**config.mk**
```make
export PLATFORM = ihp-sg13g2
export DESIGN_NAME = alu_op_sequencer
export DESIGN_NICKNAME = d
export VERILOG_FILES = /design/src/rtl/alu_op_sequencer.sv
export SDC_FILE = /design/constraint.sdc
export NUM_CORES = 1
export LEC_CHECK = 0
export BUFFER_PORTS_ARGS = -buffer_cell sg13g2_buf_2
export CORE_AREA = 25 25 135 138
export CTS_BUF_LIST = sg13g2_buf_4
export CTS_CLUSTER_DIAMETER = 50
export DETAILED_ROUTE_END_ITERATION = 8
export DIE_AREA = 0 0 160 163
export HOLD_SLACK_MARGIN = 0.08
export MAX_ROUTING_LAYER = Metal4
export PLACE_DENSITY = 0.56
export SLEW_MARGIN = 20
export SYNTH_ARGS = -nofsm -noshare
export SYNTH_HDL_FRONTEND = slang
export SYNTH_SLANG_ARGS = --single-unit
export TNS_END_PERCENT = 5
```
**constraint.sdc**
```tcl
create_clock -name clk -period 1.42 [get_ports clk]
set_clock_uncertainty 0.05 [all_clocks]
set_input_delay 0.142 -clock clk [delete_from_list [all_inputs] [get_ports clk]]
set_output_delay 0.142 -clock clk [all_outputs]
set_load 0.05 [all_outputs]
```
**src/rtl/alu_op_sequencer.sv**
```systemverilog
// alu_op_sequencer
// ----------------
// Handshaked command front-end for a combinational 4-bit ALU. One operation
// (A, B, op) is accepted at a time. The operands are registered and driven to
// the ALU. After SETTLE_CYCLES edges the 5-bit ALU result is sampled, and it is
// returned over a valid/ready response channel.
//
// Parameters
//   SETTLE_CYCLES : edges between operand launch and result sample (1..15)
//   COUNT_W       : width of the completed-transaction counter
//
// Ports
//   clk, rst_n              : clock (rising edge), asynchronous active-low reset
//   cmd_valid / cmd_ready   : command handshake
//   cmd_a, cmd_b, cmd_op    : command operands and opcode
//   alu_a, alu_b, alu_op    : registered operands and opcode driven to the ALU
//   alu_result              : combinational ALU result (5 bits)
//   rsp_valid / rsp_ready   : response handshake
//   rsp_result, rsp_op      : captured result and the opcode that produced it
//   busy                    : high whenever the sequencer is not idle
//   txn_count               : completed responses, wraps modulo 2^COUNT_W
module alu_op_sequencer #(
  parameter int unsigned SETTLE_CYCLES = 1,
  parameter int unsigned COUNT_W       = 16
) (
  input  logic               clk,
  input  logic               rst_n,
  input  logic               cmd_valid,
  output logic               cmd_ready,
  input  logic [3:0]         cmd_a,
  input  logic [3:0]         cmd_b,
  input  logic [3:0]         cmd_op,
  output logic [3:0]         alu_a,
  output logic [3:0]         alu_b,
  output logic [3:0]         alu_op,
  input  logic [4:0]         alu_result,
  output logic               rsp_valid,
  input  logic               rsp_ready,
  output logic [4:0]         rsp_result,
  output logic [3:0]         rsp_op,
  output logic               busy,
  output logic [COUNT_W-1:0] txn_count
);

  typedef enum logic [1:0] {
    IDLE = 2'd0,
    WAIT = 2'd1,
    RESP = 2'd2
  } state_t;

  // The counter is loaded with SETTLE_CYCLES-1 so that the sample happens on
  // the edge where it reads zero, i.e. exactly SETTLE_CYCLES edges after the
  // accept edge.
  localparam logic [3:0] SETTLE_LOAD = 4'(SETTLE_CYCLES - 1);

  state_t             state_q, state_d;
  logic [3:0]         cnt_q, cnt_d;
  logic [3:0]         alu_a_q, alu_a_d;
  logic [3:0]         alu_b_q, alu_b_d;
  logic [3:0]         alu_op_q, alu_op_d;
  logic [4:0]         rsp_result_q, rsp_result_d;
  logic [3:0]         rsp_op_q, rsp_op_d;
  logic [COUNT_W-1:0] txn_count_q, txn_count_d;

  always_ff @(posedge clk or negedge rst_n) begin
    if (!rst_n) begin
      state_q      <= IDLE;
      cnt_q        <= '0;
      alu_a_q      <= '0;
      alu_b_q      <= '0;
      alu_op_q     <= '0;
      rsp_result_q <= '0;
      rsp_op_q     <= '0;
      txn_count_q  <= '0;
    end else begin
      state_q      <= state_d;
      cnt_q        <= cnt_d;
      alu_a_q      <= alu_a_d;
      alu_b_q      <= alu_b_d;
      alu_op_q     <= alu_op_d;
      rsp_result_q <= rsp_result_d;
      rsp_op_q     <= rsp_op_d;
      txn_count_q  <= txn_count_d;
    end
  end

  always_comb begin
    state_d      = state_q;
    cnt_d        = cnt_q;
    alu_a_d      = alu_a_q;
    alu_b_d      = alu_b_q;
    alu_op_d     = alu_op_q;
    rsp_result_d = rsp_result_q;
    rsp_op_d     = rsp_op_q;
    txn_count_d  = txn_count_q;

    case (state_q)
      IDLE: begin
        // cmd_ready is 1 in IDLE, so cmd_valid alone completes the handshake.
        if (cmd_valid) begin
          alu_a_d  = cmd_a;
          alu_b_d  = cmd_b;
          alu_op_d = cmd_op;
          cnt_d    = SETTLE_LOAD;
          state_d  = WAIT;
        end
      end
      WAIT: begin
        if (cnt_q == 4'd0) begin
          rsp_result_d = alu_result;
          rsp_op_d     = alu_op_q;
          state_d      = RESP;
        end else begin
          cnt_d = cnt_q - 4'd1;
        end
      end
      RESP: begin
        if (rsp_ready) begin
          txn_count_d = txn_count_q + COUNT_W'(1);
          state_d     = IDLE;
        end
      end
      default: state_d = IDLE;
    endcase
  end

  // Handshake outputs decode from state alone: no input-to-output paths.
  assign cmd_ready  = (state_q == IDLE);
  assign rsp_valid  = (state_q == RESP);
  assign busy       = (state_q != IDLE);
  assign alu_a      = alu_a_q;
  assign alu_b      = alu_b_q;
  assign alu_op     = alu_op_q;
  assign rsp_result = rsp_result_q;
  assign rsp_op     = rsp_op_q;
  assign txn_count  = txn_count_q;

endmodule

```
==> impl_metrics.toml, run 1 <==
[yosys]
synthMuxAreaShare_pct = 11.9
synthTopCellsByArea = "dfrbpq_1 (66%), mux2_1 (12%), xnor2_1 (5.5%), nand2_1 (2.3%), o21ai_1 (2.3%)"
synth_comb_area_leader = "multiplexers"
synth_cells = 133
avgSynthCellArea_um2 = 24.0
ys_types = 20
ys_warn_count = 1
ys_seq_area_share_pct = 66.0
yosys_register_bits = 43
synth_compound_area_share_pct = 2.67
yosys.area_share.simple_pct = 10.9
yosys.area.top_type_share_pct = 66.0
synth_xor_area_share_pct = 7.27
syn-cell-area_um2 = 3190
synth_top_cell_by_area = "dfrbpq_1"
synth.net_count = 154

[clocking]
cts_resized = 0
cts_tree = "built"
cts_hold_buf = 19
cts_setup_buffers = 0
insertion_delay_ps = 220
cts_made_buffers = 9
h-tree-depth = 3
clk_pin_slew_ps = 40
clk_path_buf_depth = 2
root_buffer = "buf_4"
clock_sinks = 43

[worst_setup_path]
cp_slowest_cell = "dlygate4sd3_1"
critPathBufInv = 2
start_kind = "primary input"
cp.depth = 6
crit_chain = "dlygate4sd3_1, buf_2, nand4_1, nor4_2, nand4_1, xnor2_1"
cp_common_cell = "nand4_1"
crit_required_ps = 1480
rr_worst_depth = 4
arrival_ps = 1410
critPathKind = "in -> reg"
critPathMaxStageDelay_ps = 340
end_kind = "flop"
crit_family = "simple AND/OR/NAND/NOR gates"
cp_max_fo = 7

[floorplanning]
dieArea_um2 = 26100
num_io_pins = 61
core-area_um2 = 12000
die_h_um = 163
dieWidth_um = 160
tap_cells = 0
fp-row-count = 29
initial_core_util_pct = 26.6

[timing]
rsz0062_at_grt = "false"
drv_fanout = 0
slew_viol_final = 0
finalSetupTns_ps = 0
period_minus_slack_ps = 1350
fmax_ghz = 0.739
slew-limit-headroom_pct = 86.5
hold_viol_final = 0
worstMarginPinSlew_ps = 339
setup_violations = 0
fin_crit_sh_pct = 95.3

[placement]
portBuffers = 60
gp_congestion = 0.682
dpl.hpwl_mm = 5.01

[routing]
routedWlPerCell_um = 27.4
ant_nets = 0
drt_iter0_drc = 46
drt_first_pass_iters = 4
via_per_inst = 5.37
via_count = 1261
totalWireLength_mm = 6.44
drc = 0

[run]
drv_cap = 0

[layout]
drive_gt1_share_pct = 31.9
diodes = 0
final_nets = 253
n_fill_cell = 763
post-route-util_pct = 35.7
most-common-layout-cells = "buf_2 (63), dfrbpq_1 (43), mux2_1 (21)"
final_common_cell = "buf_2"
synthToLayoutAreaGrowth_pct = 34.0

[grt]
grt_overflow = 0
grt_pass1_vias = 1444
antenna_found_initial = 0
grt_usage_pct = 4.93
grt_max_degree = 9
grt_pass1_wl_mm = 9.83

[pwr]
ir_worst_vdd_mv = 9.54
p_per_area_nw_per_um2 = 1000
p_leak_nw = 509
finalPower_w = 0.00429

[run_status]
status = "finished, final reports clean"

[hold_path]
hold_path_depth = 3
hold_path_class = "in -> reg"
report_power, final:
group / total [W] / internal (W) / switching, W
logic: 0.00150 / 0.000532 / 0.000968
clock network: 0.000510 / 0.000243 / 0.000266
registers: 0.00228 / 0.00215 / 0.000139
layer usage:
layer | wire length (um) | track usage [%] | vias up
Metal1 | - | - | 695
Metal2 | 3520 | 8.97 | 548
Metal3 | 2800 | 5.61 | 18
Metal4 | 111 | 0 | 0
Metal5 | 0 | - | -
worst reg2reg max path: stages (launching register included):
cell	delay [ps]
dfrbpq_1	220
nand4_1	170
nor4_2	330
nand4_1	200
xnor2_1	120
cell type report:
type	count	area, um2	share of cell area (%)
Clock buffer	9	131	3.05
Inverter	4	21.8	0.509
Timing Repair Buffer	90	947	22.1
Clock inverter	5	27.2	0.636
Multi-Input combinational cell	84	1050	24.5
Sequential cell	43	2110	49.2
synth_stat cells, drive strengths merged:
| cell | count |
|---|---|
| nor4 | 1 |
| nand2b | 3 |
| xnor2 | 12 |
| a21o | 1 |
| buf | 2 |
| xor2 | 4 |
| dfrbpq | 43 |
| o21ai | 8 |
| nor2 | 5 |
| nand4 | 5 |
| and2 | 2 |
| nor3 | 4 |
| mux2 | 21 |
| inv | 4 |
| and3 | 1 |
| nor2b | 2 |
| nand2 | 10 |
| or2 | 1 |
| nand3 | 4 |
cells by family after synthesis:
logic type             count (synthesis)
multiplexers                          21
flip-flops                            43
AND/OR/NAND/NOR                       38
AO/OA/AOI/OAI                          9
XOR/XNOR                              16
buffers and inverters                  6
flip-flops by register name, summed over array words and instances, names as in the netlist:
| signal | flops |
|---|---|
| rsp_op | 4 |
| alu_b | 4 |
| txn_count | 16 |
| state_q | 2 |
| alu_op | 4 |
| alu_a | 4 |
| cnt_q | 4 |
| rsp_result | 5 |
metrics by stage:
stage	worst slack, ps	instances	cell area (um2)	hold slack, ps
after floorplan	50.5	133	3190	174
after global placement	222	202	3810	222
after detailed placement	199	202	3810	220
after CTS	72.6	235	4280	188
after global routing	17.5	235	4280	182
final	67.3	235	4280	208
final timing paths:
kind / from / to / slack, ps
worst min-delay path: cmd_valid / cnt_q[0] / 210
worst min register to register: txn_count[15] / txn_count[15] / 230
min in group asynchronous: rst_n / txn_count[12] / 450
worst max-delay path: rsp_ready / txn_count[15] / 70
worst max register to register: txn_count[2] / txn_count[15] / 210
max in group asynchronous: rst_n / alu_op[2] / 440
Note: power is estimated with default switching activity, not from simulation.
==> inputs of run 2 (changes only) <==
--- a/config.mk
+++ b/config.mk
@@ -6,6 +6,8 @@
 export NUM_CORES = 1
 export LEC_CHECK = 0
 export BUFFER_PORTS_ARGS = -buffer_cell sg13g2_buf_2
+export CELL_PAD_IN_SITES_DETAIL_PLACEMENT = 1
+export CELL_PAD_IN_SITES_GLOBAL_PLACEMENT = 2
 export CORE_AREA = 25 25 135 138
 export CTS_BUF_LIST = sg13g2_buf_4
 export CTS_CLUSTER_DIAMETER = 50
@@ -13,7 +15,7 @@
 export DIE_AREA = 0 0 160 163
 export HOLD_SLACK_MARGIN = 0.08
 export MAX_ROUTING_LAYER = Metal4
-export PLACE_DENSITY = 0.56
+export PLACE_DENSITY = 0.73
 export SLEW_MARGIN = 20
 export SYNTH_ARGS = -nofsm -noshare
 export SYNTH_HDL_FRONTEND = slang
==> run 2 against run 1 <==
  * Final cell count fell by 0.43%
  * Global-route usage up 0.21 points
  * Clock-buffer cell count did not move
  * Critical path depth unchanged
  * Maximum frequency increased by 3.3%
  * Clock power is essentially flat
  * Core utilization shrank 0.23 points
  * Routed wire length is 3.9% higher
  * Largest power group unchanged
==> impl_metrics.toml, run 2 (synthesized netlist as in run 1, its figures left out) <==
[routing]
via_count = 1287
totalWireLength_mm = 6.69
drt_first_pass_iters = 3
via_per_inst = 5.50
ant_nets = 0
drt_iter0_drc = 37
drc = 0
routedWlPerCell_um = 28.6

[timing]
slew_viol_final = 0
rsz0062_at_grt = "false"
hold_viol_final = 0
slew-limit-headroom_pct = 86.7
drv_fanout = 0
finalSetupTns_ps = 0
period_minus_slack_ps = 1310
fmax_ghz = 0.763
fin_crit_sh_pct = 92.3
setup_violations = 0
worstMarginPinSlew_ps = 332

[floorplanning]
tap_cells = 0
dieArea_um2 = 26100
fp-row-count = 29
num_io_pins = 61
initial_core_util_pct = 26.6
dieWidth_um = 160
die_h_um = 163
core-area_um2 = 12000

[layout]
diodes = 0
synthToLayoutAreaGrowth_pct = 33.2
n_fill_cell = 829
largest_reg_flops = 16
stdcell_count = 234
most-common-layout-cells = "buf_2 (61), dfrbpq_1 (43), mux2_1 (21)"
final_nets = 252
final_common_cell = "buf_2"
drive_gt1_share_pct = 30.8

[clocking]
cts_tree = "built"
h-tree-depth = 3
clock_sinks = 43
root_buffer = "buf_4"
clk_pin_slew_ps = 50
insertion_delay_ps = 230
clk_path_buf_depth = 2
cts_made_buffers = 9

[worst_setup_path]
crit_chain = "dlygate4sd3_1, buf_2, nand4_1, nor4_2, nand4_1, xnor2_1"
crit_family = "simple AND/OR/NAND/NOR gates"
cp_max_fo = 7
critPathKind = "in -> reg"
cp_common_cell = "nand4_1"
cp_slowest_cell = "dlygate4sd3_1"
critPathBufInv = 2
arrival_ps = 1370
crit_required_ps = 1480
critPathMaxStageDelay_ps = 340
start_kind = "primary input"
end_kind = "flop"

[hold_path]
hold_path_class = "in -> async"

[pwr]
p_leak_nw = 491
sw_frac_of_total_pct = 32.2
ir_worst_vdd_mv = 6.09
p_per_area_nw_per_um2 = 1010
p_clk_share_pct = 11.9
internal_power_w = 0.00291
p_sw_w = 0.00138
seqPwrFrac_pct = 53.4
p_comb_share_pct = 34.7

[grt]
antenna_found_initial = 0
grt_overflow = 0
grt_usage_pct = 5.14
grt_pass1_vias = 1514
grt_pass1_wl_mm = 10.5
grt_max_degree = 9

[run]
drv_cap = 0

[placement]
portBuffers = 60
post-place-cells = 202
dpl.hpwl_mm = 5.15
gp_congestion = 0.647

[run_status]
status = "finished, final reports clean"
-- run 2: final timing paths --
| check | startpoint | endpoint | slack (ps) | cells past startpoint |
|---|---|---|---|---|
| worst max-delay path | rsp_ready | txn_count[14] | 110 | 6 |
| max in group asynchronous | rst_n | alu_b[2] | 920 | 2 |
| worst max register to register | txn_count[6] | txn_count[14] | 210 | 4 |
| worst min register to register | txn_count[15] | txn_count[15] | 230 | 1 |
| worst min-delay path | rst_n | txn_count[2] | 100 | 1 |
| min in group clk | cmd_valid | cnt_q[0] | 220 | 3 |
-- run 2: through the flow --
step | area [um2] | power, W | worst slack [ps] | hold WS, ps | util (%)
after floorplan | 3190 | 0.00332 | 50.5 | 174 | -
after global placement | 3800 | 0.00379 | 224 | 225 | 31.7
after detailed placement | 3800 | 0.00380 | 197 | 224 | 31.7
after CTS | 4250 | 0.00436 | 89.1 | 106 | 35.5
after global routing | 4250 | 0.00451 | 17.4 | 101 | 35.5
final | 4250 | 0.00430 | 110 | 104 | 35.5
-- run 2: worst register-to-register path, stage delays in order, from the launching register on --
cell and delay, ps:
dfrbpq_1 240, nand4_1 170, nor4_2 320, nand4_1 200, xnor2_1 120
-- run 2: power groups by stage --
stage / combinational [W] / sequential, W / clock (W)
2_1_floorplan: 0.000460 / 0.00286 / 0
3_3_place_gp: 0.00148 / 0.00230 / 0
3_5_place_dp: 0.00149 / 0.00231 / 0
4_1_cts: 0.00152 / 0.00229 / 0.000542
5_1_grt: 0.00159 / 0.00233 / 0.000588
6_report: 0.00149 / 0.00229 / 0.000512
-- run 2: per-layer routing --
| metal | global-route usage, % | routed length, um |
|---|---|---|
| Metal2 | 8.39 | 3320 |
| Metal5 | - | 0 |
| Metal4 | 0 | 4 |
| Metal3 | 6.58 | 3370 |
-- run 2: repair_timing --
item,4_1_cts,5_1_grt
hold endpoints to repair,18,0
hold buffers,18,0
resized for setup,0,0
setup buffers,0,0
endpoints found under the setup margin,0,1
-- run 2: cell type report --
cell class | count | area [um2] | share of cell area [%]
sequential | 43 | 2110 | 49.5
multi-input combinational | 84 | 1050 | 24.6
timing repair buffer | 89 | 920 | 21.6
clock buffer | 9 | 131 | 3.07
clock inverter | 5 | 27.2 | 0.640
inverter | 4 | 21.8 | 0.512
==> inputs of run 3 (changes only) <==
==> constraint.sdc (replaced) <==
create_clock -name clk -period 1.42 [get_ports clk]
set_clock_uncertainty 0.05 [all_clocks]
set_input_delay 0.355 -clock clk [delete_from_list [all_inputs] [get_ports clk]]
set_output_delay 0.355 -clock clk [all_outputs]
set_load 0.05 [all_outputs]
==> run 3 against run 2 <==
  * Sequential share of layout area rose by 3.2 points
  * Routed wire length fell by 3.5%
  * First-iteration DRC count fell by 14%
  * Die area did not move
  * Setup slack improved by 75 ps
  * Register-to-register slack improved by 40 ps
  * Maximum frequency rose by 6.0%
  * Critical path depth fell by 3
  * Combinational power fell by 3%
==> impl_metrics.toml, run 3 (synthesized netlist as in run 1, its figures left out) <==
[timing]
period_minus_slack_ps = 1240
slew_viol_final = 0
setup_violations = 0
hold_viol_final = 0
fin_crit_sh_pct = 87.0
fmax_ghz = 0.809
slew-limit-headroom_pct = 89.9
rsz0062_at_grt = "false"
finalSetupTns_ps = 0
worstMarginPinSlew_ps = 254
drv_fanout = 0
setup_slack_ps = 185

[routing]
via_count = 1202
ant_nets = 0
metal4_length_um = 0
drc = 0
metal3WireLength_mm = 3.24
via_per_inst = 5.44
wl_metal2_mm = 3.22
routedWlPerCell_um = 29.2
drt_first_pass_iters = 4
drt_iter0_drc = 32
totalWireLength_mm = 6.46

[worst_setup_path]
crit_required_ps = 1010
cp_slowest_cell = "dfrbpq_1"
crit_chain = "nand2b_2, inv_1, buf_2"
end_kind = "output pin"
critPathMaxStageDelay_ps = 200
arrival_ps = 830
critPathKind = "reg -> out"
cp_max_fo = 5
start_kind = "flop"

[pwr]
p_leak_nw = 502
ir_worst_vdd_mv = 11.4
finalPower_w = 0.00425
p_per_area_nw_per_um2 = 1060

[clocking]
h-tree-depth = 3
root_buffer = "buf_4"
cts_made_buffers = 9
clk_pin_slew_ps = 40
clk_path_buf_depth = 2
clock_sinks = 43
cts_setup_buffers = 0
cts_tree = "built"
cts_hold_buf = 0
cts_resized = 0
insertion_delay_ps = 220

[grt]
grt_usage_pct = 4.90
antenna_found_initial = 0
grt_pass1_vias = 1440
grt_overflow = 0
grt_max_degree = 9
grt_pass1_wl_mm = 9.89

[hold_path]
hold_path_class = "reg -> reg"

[layout]
n_fill_cell = 850
drive_gt1_share_pct = 33.0
synthToLayoutAreaGrowth_pct = 25.2
final_nets = 239
diodes = 0
regArea_um2 = 2110
multiInputGateArea_um2 = 1050
fin_area_um2 = 4000
post-route-util_pct = 33.3
final_common_cell = "buf_2"
most-common-layout-cells = "buf_2 (62), dfrbpq_1 (43), mux2_1 (21)"
largest_reg_flops = 16

[floorplanning]
dieArea_um2 = 26100
die_h_um = 163
core-area_um2 = 12000
dieWidth_um = 160
fp-row-count = 29
num_io_pins = 61
initial_core_util_pct = 26.6
tap_cells = 0

[placement]
gp_congestion = 0.648
place_area_um2 = 3840
portBuffers = 60
dpl.hpwl_mm = 5.19
post-place-ws_ps = 87.2

[run_status]
status = "finished, final reports clean"

[run]
drv_cap = 0
[run 3: cell count changes in the layout (fill, tap and decap cells not counted), sizes merged]
cell and change:
buf +5, dlygate4sd3 -18
[run 3: routing by layer]
layer / vias up / track usage (%) / part of all wire, %
Metal2: 536 / 8.20 / 50
Metal4: 0 / 0 / 0
Metal1: 666 / - / -
Metal5: - / - / 0
Metal3: 0 / 6.11 / 50
[run 3: worst max-delay path: cells and delay by family (launching register included)]
family                 cells  cell delay [ps]
buffers and inverters      2              240
flip-flops                 1              200
AND/OR/NAND/NOR            1              160
[run 3: cell type report]
| class | count | area share, % |
|---|---|---|
| inverter | 4 | 0.545 |
| clock buffer | 9 | 3.27 |
| clock inverter | 5 | 0.681 |
| multi-input combinational | 84 | 26.2 |
| sequential | 43 | 52.7 |
| timing repair buffer | 76 | 16.6 |
[run 3: stage by stage]
step	hold slack [ps]	std cells
CTS	250	221
global placement	231	207
global route	241	221
detailed placement	237	207
finish	238	221
floorplan	227	133
[run 3: worst paths after layout]
kind	start	endpoint	slack, ps	cells after the start
max in group asynchronous	rst_n	alu_b[3]	640	3
setup / recovery	state_q[0]	rsp_valid	180	3
hold / removal	txn_count[15]	txn_count[15]	240	1
hold reg to reg	txn_count[15]	txn_count[15]	240	1
min in group asynchronous	rst_n	txn_count[1]	300	1
setup reg to reg	txn_count[2]	txn_count[14]	250	5
[run 3: where the power goes]
part           switching (W)  internal, W
clock               0.000267     0.000243
combinational       0.000950     0.000500
sequential          0.000144      0.00215
